[config.mk]
export PLATFORM = asap7
export DESIGN_NAME = pulse_hold_mc
export DESIGN_NICKNAME = d
export VERILOG_FILES = /design/src/rtl/pulse_hold_mc.sv
export SDC_FILE = /design/constraint.sdc
export NUM_CORES = 1
export LEC_CHECK = 0
export ABC_AREA = 1
export BUFFER_PORTS_ARGS = -buffer_cell BUFx2_ASAP7_75t_R
export CAP_MARGIN = 25
export CORE_UTILIZATION = 50
export CORNER = WC
export CTS_CLUSTER_DIAMETER = 20
export CTS_CLUSTER_SIZE = 10
export DETAILED_ROUTE_END_ITERATION = 8
export PLACE_DENSITY = 0.76
export SETUP_SLACK_MARGIN = 40.0
export SLEW_MARGIN = 20
export SYNTH_ARGS = -nofsm -noshare
export SYNTH_HDL_FRONTEND = slang
export SYNTH_SLANG_ARGS = --single-unit
[constraint.sdc]
# times in ps, capacitances in fF
create_clock -name clk -period 770 [get_ports clk]
set_input_delay 77 -clock clk [delete_from_list [all_inputs] [get_ports clk]]
set_output_delay 77 -clock clk [all_outputs]
set_load 0.5 [all_outputs]
[src/rtl/pulse_hold_mc.sv]
// pulse_hold_mc: multi-channel pulse stretcher, hold length latched per pulse, optional retrigger.
// Define PULSE_HOLD_MC_STAT_EN to build saturating per-channel accepted-pulse counters.
module pulse_hold_mc #(
  parameter int NUM_CH = 4,
  parameter int CNT_W  = 16,
  parameter int RETRIG = 1,
  parameter int STAT_W = 16
) (
  input  logic                     clk,
  input  logic                     rst_n,
  input  logic [NUM_CH-1:0]        pulse_in,
  input  logic [NUM_CH*CNT_W-1:0]  hold_num,
  input  logic [NUM_CH-1:0]        ch_en,
  output logic [NUM_CH-1:0]        pulse_out,
  output logic [NUM_CH-1:0]        busy,
  input  logic                     stat_clr,
  output logic [NUM_CH*STAT_W-1:0] stat_cnt
);

  typedef enum logic [1:0] {
    IDLE,
    ACTIVE,
    HOLD
  } state_e;

  logic [NUM_CH-1:0] pulse_r;
  logic [NUM_CH-1:0] rise;
  logic [NUM_CH-1:0] fall;
  logic [NUM_CH-1:0] accept;

  // pulse_r keeps tracking even while a channel is disabled, so a level that is
  // already high at enable time never looks like a fresh edge.
  // NOTE: sequential state uses non-blocking assignments so every flop samples pre-edge values.
  always_ff @(posedge clk or negedge rst_n) begin
    if (!rst_n) pulse_r <= '0;
    else        pulse_r <= pulse_in;
  end

  assign rise = pulse_in & ~pulse_r;
  assign fall = ~pulse_in & pulse_r;

  for (genvar i = 0; i < NUM_CH; i++) begin : g_ch
    state_e           state;
    state_e           state_nxt;
    logic [CNT_W-1:0] cnt;
    logic [CNT_W-1:0] cnt_nxt;
    logic [CNT_W-1:0] hold_lat;
    logic [CNT_W-1:0] hold_lat_nxt;
    logic [CNT_W-1:0] hold_i;
    logic             expire;
    logic             acc;
    logic             out_q;
    logic             busy_q;

    assign hold_i = hold_num[i*CNT_W +: CNT_W];
    // Compare before incrementing: an all-ones hold never needs the counter to wrap.
    assign expire = (cnt == hold_lat - CNT_W'(1));

    // NOTE: every always_comb output gets a default first, so no path can infer a latch.
    always_comb begin
      state_nxt    = state;
      cnt_nxt      = cnt;
      hold_lat_nxt = hold_lat;
      acc          = 1'b0;
      if (!ch_en[i]) begin
        state_nxt = IDLE;
        cnt_nxt   = '0;
      end else begin
        case (state)
          IDLE: begin
            if (rise[i]) begin
              state_nxt    = ACTIVE;
              hold_lat_nxt = hold_i;
              acc          = 1'b1;
            end
          end
          ACTIVE: begin
            if (fall[i]) begin
              cnt_nxt   = '0;
              state_nxt = (hold_lat == '0) ? IDLE : HOLD;
            end
          end
          HOLD: begin
            // A retrigger edge wins over expiry in the same cycle.
            if (rise[i] && (RETRIG != 0)) begin
              state_nxt    = ACTIVE;
              hold_lat_nxt = hold_i;
              cnt_nxt      = '0;
              acc          = 1'b1;
            end else if (expire) begin
              state_nxt = IDLE;
              cnt_nxt   = '0;
            end else begin
              cnt_nxt = cnt + CNT_W'(1);
            end
          end
          default: begin
            state_nxt = IDLE;
            cnt_nxt   = '0;
          end
        endcase
      end
    end

    always_ff @(posedge clk or negedge rst_n) begin
      if (!rst_n) begin
        state    <= IDLE;
        cnt      <= '0;
        hold_lat <= '0;
        out_q    <= 1'b0;
        busy_q   <= 1'b0;
      end else begin
        state    <= state_nxt;
        cnt      <= cnt_nxt;
        hold_lat <= hold_lat_nxt;
        out_q    <= (state_nxt != IDLE);
        busy_q   <= (state_nxt == HOLD);
      end
    end

    assign pulse_out[i] = out_q;
    assign busy[i]      = busy_q;
    assign accept[i]    = acc;

`ifdef PULSE_HOLD_MC_STAT_EN
    logic [STAT_W-1:0] stat;

    // Clear beats a coinciding increment; the count sticks at all-ones.
    always_ff @(posedge clk or negedge rst_n) begin
      if (!rst_n)                    stat <= '0;
      else if (stat_clr)             stat <= '0;
      else if (acc && (stat != '1))  stat <= stat + STAT_W'(1);
    end

    assign stat_cnt[i*STAT_W +: STAT_W] = stat;
`else
    assign stat_cnt[i*STAT_W +: STAT_W] = '0;
`endif
  end

`ifndef PULSE_HOLD_MC_STAT_EN
  logic unused_stat;
  assign unused_stat = stat_clr ^ (^accept);
`endif

endmodule
-- After elaboration in Yosys (flattened, before gate mapping)
Cells that the tools add are included.
- $add $sub $neg: 8
- divide/modulo/power cells: 0
- bitwise gates (word level): 4
- multiply operators: 0
- shifts and indexed selects: 0
- magnitude comparators: 0
- reduce and logical (&&, ||, !) cells: 24
- muxes and demuxes: 48
- equality and inequality tests: 24
- operators by type and width (kind ; number):
    16-bit 2-to-1 mux ; 16
    16-bit one-hot mux with 3 select lines ; 4
    16-bit by 1-bit adder with 16-bit output (second input constant) ; 4
    16-bit equality test ; 4
    16-bit logical NOT ; 4
    16-bit by 1-bit subtractor with 16-bit output (second input constant) ; 4
    2-bit 2-to-1 mux ; 24
    2-bit one-hot mux with 3 select lines ; 4
    2-bit equality test (second input constant) ; 8
    3-bit inequality test (second input constant) ; 4
    3-bit AND reduction ; 4
    4-bit AND ; 2
    2-bit by 1-bit equality test with 1-bit output (second input constant) ; 4
    2-bit logical NOT ; 4
    2-bit inequality test (second input constant) ; 4
    4-bit NOT ; 2
    2-bit AND reduction ; 4
    2-bit nonzero test ; 4
    2-bit OR reduction ; 4
- latch bits: 0
- bits in writable memories: 0
- bits in read-only memories: 0
- input bits: 75
- output and inout bits: 72
- bits in registers: 148
- memories: 0
- logic and storage cells: 129

-- Logic depth before layout (Yosys ltp)
Gate-level depths: netlist (run 1).
- depth in word-level cells: 7
- depth in mapped cells: 13
- depth with buffers taken out: 12

-- Least setup slack after synthesis (run 1)
No wires, ideal clock.
- kind: reg-to-reg
- start point: register g_ch[0].hold_lat[0]
- end point: register g_ch[0].cnt[10]
- required time: 732.2 ps
- stages on the path, launching flop included: 13
- clock period less this slack: 581.6 ps
- setup time: 37.8 ps
- arrival time: 543.8 ps
- path buffers: 1
- setup slack: 188.4 ps
- cells stage by stage: DFFASRHQNx1 > NAND2x2 > NOR2x2 > NAND2x2 > NOR2x2 > AND2x4 > XOR2x1 > NAND2x1 > NOR2x1 > NAND3x1 > OAI21x1 > BUFx12f > AOI21x1
- longest elaborated chain between the ends: 6
- ends and longest elaborated chain (item ; RTL line ; RTL):
    start, declared ; 47 ; logic [CNT_W-1:0] hold_lat;
    start signal, assigned ; 115 ; hold_lat <= hold_lat_nxt;
    16-bit by 1-bit subtractor with 16-bit output ; 57 ; assign expire = (cnt == hold_lat - CNT_W'(1));
    16-bit equality test ; 57 ;
    16-bit 2-to-1 mux ; 90 ; end else if (expire) begin
    16-bit 2-to-1 mux ; 85 ; if (rise[i] && (RETRIG != 0)) begin
    16-bit one-hot mux with 3 select lines ; 69 ; case (state)
    16-bit 2-to-1 mux ; 65 ; if (!ch_en[i]) begin
    end signal, assigned ; 114 ; cnt <= cnt_nxt;
    end, declared ; 45 ; logic [CNT_W-1:0] cnt;
No other way between the ends.
A chain may end at the register's enable or synchronous reset.

-- Final worst setup path (run 1)
Same ends and word-level chain as after synthesis.

==> results.toml, run 1 <==
[outcome]
outcome = "complete, no violations"

[layout]
final_area_um2 = 169
mostFrequentLayoutCells = "174 x BUFx2, 164 x NAND2x1, 144 x DFFASRHQNx1, 144 x TIEHIx1, 112 x INVx1"
antennaDiodeCount = 0
mostFrequentLayoutCell = "BUFx2"
fin_util = 0.582
drive_gt1_frac = 0.329
syn2layout_area_growth_pct = 15.6
nets = 1431
fin_cells = 1495
num-fill-cells = 1514

[synth]
syn_inst = 1057
syn_area_um2 = 146
ys_seq_area_frac = 0.374
synth-main-ff-cell = "DFFASRHQNx1"
avgSynthCellArea_um2 = 0.138
synth_comb_area_leader = "simple AND/OR/NAND/NOR gates"
yosys.area_share.simple = 0.258
synth-xor-area-share = 0.137
async_flop_share = 1.00
synth_compound_gate_area_share = 0.143
yosysWarnings = 1
synth.distinct_cells = 36
ys_seq_elements = 144
synth_fa_ha_area_frac = 0

[routing]
totalWireLength_um = 2340
drt-vias-per-instance = 6.08
m2Wirelength_um = 858
ant_nets = 0
wl_per_cell_um = 1.57
route.m3.wl_um = 1200
drc_errors = 0
dr.pass1.iters = 4
wl_m4_um = 178
vias = 9090
drt_iter0_markers = 215

[sta]
clock_skew_ps = 8.68
finalCriticalPeriod_ps = 647
post-route-period-util = 0.840
finalSetupTns_ps = 0
setup_violations = 0
drv_slew = 0
hold_viol = 0
hold_slack_ps = 0.943
timing.final.ws_setup_ps = 123
fmax_ghz = 1.55
tightest_slew_ps = 229
maxSlewHeadroom = 0.284
grt_setup_unrepaired = "no"

[placed_design]
portBuffers = 81
placed_cells = 1380
dpl_cell_area_um2 = 158
place_worst_setup_slack_ps = 125
gp_congestion = 0.552
dp_hpwl_um = 1730

[critical_path]
startpoint_type = "flip-flop"
crit_type = "flip-flop to flip-flop"
ff2ff_path_depth = 12
reg2reg_to = "g_ch[0].cnt[10]"
required_ps = 861
r2r_slack_ps = 123
crit_fanout = 12
crit_arrival_ps = 737
critPathCaptureType = "flip-flop"
r2r-start = "g_ch[0].hold_lat[0]"

[global_route]
grt_max_degree = 86
grt_usage = 0.0804
grt_pass1_wl_um = 3910
grt_pass1_vias = 9043
overflow = 0

[clock_tree]
cts_sinks = 144
insertion_delay_ps = 127
cts_buffers = 17
cts_setup_buffers = 0
hold_buffers = 73
clk_pin_slew_ps = 23
htreeDepth = 4
cts_resized = 0
cts_tree = "done"
cts_buffer_depth = 2
cts_root_buffer = "BUFx4"

[power]
sw_frac_of_total = 0.327
total_power_mw = 0.459
p_switching_mw = 0.150
leakagePower_nw = 1600
vdd_ir_drop_max_v = 0.00137
pwr-share-seq = 0.374
power_density_nw_per_um2 = 2720
intPower_mw = 0.307
pwr-share-clk = 0.353
power_frac_comb = 0.273

[floorplan]
core_um2 = 290
die-area_um2 = 364
die_w_um = 19.1
start_util = 0.503
row_count = 63
die_h_um = 19.1
ios = 147

[run]
cap_violations = 0

[worst_hold_path]
hold_class = "input pin to async pin"
==> synthesized netlist by cell type (all sizes together), types with 16 or more instances <==
cell type    n  area share
AOI21       55       0.044
AO21        21       0.013
NOR3        16       0.018
NAND2      172        0.11
BUF        101       0.054
NOR2        83       0.051
OAI21       34       0.027
DFFASRHQN  144        0.37
AND2        21       0.013
INV        113       0.034
NAND3       28       0.031
XOR2        97        0.11
OA21        78       0.055
XNOR2       28       0.031
AND3        25       0.015
==> logic make-up after synthesis <==
| family | Yosys count |
|---|---|
| xor+xnor | 125 |
| flops | 144 |
| compound gates | 192 |
| other cells | 2 |
| simple gates | 380 |
| buf+inv | 214 |
==> power groups by stage <==
stage	registers, mW	clock network, mW	logic, mW
final	0.172	0.162	0.125
after global routing	0.174	0.171	0.132
after CTS	0.172	0.165	0.125
after detailed placement	0.175	0	0.119
after global placement	0.175	0	0.118
after floorplan	0.169	0	0.113
==> critical path, stage by stage, from the launching register on <==
cell	delay (ps)
DFFASRHQNx1	123
NAND2x2	47
NOR2x2	37
NAND2x2	46
NOR2x2	47
AND2x4	42
XOR2x1	38
NAND2x1	20
NOR2x1	22
NAND3x1	23
OAI21x1	51
BUFx2	82
AOI21x1	28
==> worst max-delay path by stage <==
stage                              from               to  slack (ps)  cells past startpoint
floorplan           g_ch[0].hold_lat[0]  g_ch[0].cnt[10]         188                     12
global placement    g_ch[0].hold_lat[0]   g_ch[0].cnt[0]         133                     12
detailed placement  g_ch[0].hold_lat[0]  g_ch[0].cnt[10]         125                     12
CTS                 g_ch[0].hold_lat[0]  g_ch[0].cnt[10]         120                     12
global route        g_ch[0].hold_lat[0]   g_ch[0].cnt[4]          97                     12
finish              g_ch[0].hold_lat[0]  g_ch[0].cnt[10]         123                     12
==> per-layer routing <==
layer / share of wire / vias to the layer above / track usage
M7: 0 / - / 0
M6: 0 / 0 / 0
M5: 0.044 / 0 / 0.0296
M4: 0.076 / 108 / 0.0261
M3: 0.51 / 373 / 0.168
M2: 0.37 / 4940 / 0.170
M1: - / 3669 / -
==> area by class of cell <==
cell class	instances	area, um^2	area share
clock inverter	11	0.962	0.00570
multi-input combinational	697	78.6	0.466
tie	208	9.10	0.0539
sequential	144	54.6	0.323
timing repair buffer	175	12.9	0.0763
clock buffer	21	4.02	0.0238
tap	126	3.67	0.0218
inverter	113	4.96	0.0294
==> registers in the layout (all words and copies together) (netlist names) <==
name,cells
g_ch.hold_lat,64
pulse_r,4
g_ch.state,4
g_ch.cnt,64
g_ch.busy_q,4
g_ch.out_q,4
Power figures use the tool's default switching activity.
==> run 2: changes to the inputs <==
- PLACE_DENSITY: 0.76 -> 0.79
- clock period: 770 -> 590 ps (I/O delays scaled with it)
==> results.toml, run 2 (synthesis gave the netlist of run 1 again) <==
[routing]
wl_per_cell_um = 1.55
vias = 9588
drt_iter0_markers = 183
totalWireLength_um = 2480
drc_errors = 0
drt-vias-per-instance = 6.01
ant_nets = 0
dr.pass1.iters = 3

[power]
p_switching_mw = 0.201
pwr-share-seq = 0.352
sw_frac_of_total = 0.324
vdd_ir_drop_max_v = 0.00166
power_frac_comb = 0.298
intPower_mw = 0.417
total_power_mw = 0.619
power_density_nw_per_um2 = 3500
pwr-share-clk = 0.350
leakagePower_nw = 1720

[floorplan]
core_um2 = 290
ios = 147
die_w_um = 19.1
row_count = 63
die_h_um = 19.1
die-area_um2 = 364
start_util = 0.503

[critical_path]
crit_end = "g_ch[3].cnt[15]"
critPathCaptureType = "flip-flop"
r2r_slack_ps = 53
crit_path_start = "g_ch[3].hold_lat[0]"
reg2reg_to = "g_ch[3].cnt[15]"
crit_type = "flip-flop to flip-flop"
crit_arrival_ps = 627
crit_fanout = 14
required_ps = 679
ff2ff_path_depth = 11
startpoint_type = "flip-flop"
r2r-start = "g_ch[3].hold_lat[0]"

[placed_design]
dp_hpwl_um = 1770
dpl_cell_area_um2 = 160
gp_congestion = 0.555
portBuffers = 81
placed_cells = 1400

[layout]
nets = 1531
mostFrequentLayoutCells = "266 x BUFx2, 162 x NAND2x1, 144 x DFFASRHQNx1, 144 x TIEHIx1, 112 x INVx1"
fin_cells = 1595
top_regs = "g_ch.cnt x64, g_ch.hold_lat x64"
mostFrequentLayoutCell = "BUFx2"
drive_gt1_frac = 0.378
syn2layout_area_growth_pct = 21.1
final_area_um2 = 177
antennaDiodeCount = 0

[clock_tree]
cts_buffers = 17
clk_pin_slew_ps = 25
cts_sinks = 144
insertion_delay_ps = 126
cts_buffer_depth = 2
cts_root_buffer = "BUFx4"
cts_tree = "done"
htreeDepth = 4

[sta]
drv_slew = 0
maxSlewHeadroom = 0.245
tightest_slew_ps = 241
finalCriticalPeriod_ps = 537
hold_viol = 0
post-route-period-util = 0.911
fmax_ghz = 1.86
finalSetupTns_ps = 0
setup_violations = 0
clock_skew_ps = 8.51
grt_setup_unrepaired = "yes"

[global_route]
grt_pass1_wl_um = 4130
grt_pass1_vias = 9407
grt_max_degree = 74
grt_usage = 0.0851
overflow = 0

[worst_hold_path]
min_from = "ch_en[1]"
worstHoldPathCells = 4
hold_class = "input pin to flip-flop"

[run]
cap_violations = 0

[outcome]
outcome = "complete, no violations"
-- run 2: cell count changes in the layout (fill, tap and decap cells not counted), moves of 2 or more --
cell     previous run  this run
BUFx2             174       266
BUFx6f              1         5
BUFx3               0         3
INVx3               4         2
NAND2x1           164       162
NAND2x2             8        10
-- run 2: worst min path at each step --
stage | end | slack [ps]
final | g_ch[1].cnt[12] | 8
after global routing | g_ch[3].busy_q | 5
after CTS | g_ch[1].cnt[12] | 0.9
after detailed placement | pulse_r[2] | 72
after global placement | pulse_r[2] | 71
after floorplan | g_ch[0].busy_q | 31
-- run 2: through the flow --
stage | hold slack (ps) | setup WS (ps) | util
floorplan | 30.8 | 14.5 | -
global placement | 71.0 | 37.1 | 0.550
detailed placement | 71.6 | 27.7 | 0.550
CTS | 0.918 | 40.9 | 0.605
global route | 4.98 | 33.0 | 0.610
finish | 8.38 | 52.7 | 0.610
-- run 2: routing by layer --
metal / vias to the layer above / wire length [um] / global-route usage / share of wire
M1: 3869 / - / - / -
M2: 5181 / 908 / 0.182 / 0.37
M3: 428 / 1290 / 0.182 / 0.52
M4: 110 / 174 / 0.0227 / 0.070
M5: 0 / 103 / 0.0280 / 0.042
M6: 0 / 0 / 0 / 0
M7: - / 0 / 0 / 0
-- run 2: repair_timing --
item	CTS	global route
endpoints found under the hold margin	142	0
setup endpoints to repair	27	66
gates cloned	0	1
setup buffers	3	16
pin swaps	3	5
hold buffers	143	0
-- run 2: power groups by stage --
| stage | logic, mW | clock network (mW) | registers [mW] |
|---|---|---|---|
| global route | 0.194 | 0.227 | 0.220 |
| CTS | 0.180 | 0.220 | 0.219 |
| global placement | 0.164 | 0 | 0.222 |
| detailed placement | 0.166 | 0 | 0.223 |
| finish | 0.184 | 0.217 | 0.218 |
| floorplan | 0.147 | 0 | 0.221 |
-- run 2: cell type report --
cell class / count / area, um^2
timing repair buffer: 275 / 20.6
tap: 126 / 3.67
clock buffer: 22 / 4.23
tie: 208 / 9.10
sequential: 144 / 54.6
clock inverter: 10 / 0.904
multi-input combinational: 697 / 78.9
inverter: 113 / 4.96
fill: 1441 / 113
-- run 2: worst max-delay path: stages, from the launching register on --
cell,delay [ps]
DFFASRHQNx1,102
NAND2x2,29
NOR2x2,44
AND2x2,48
AND3x1,50
NAND2x1,20
XOR2x2,52
NOR2x1,18
NAND3x1,32
AOI21x1,21
BUFx4f,48
AOI21x1,27
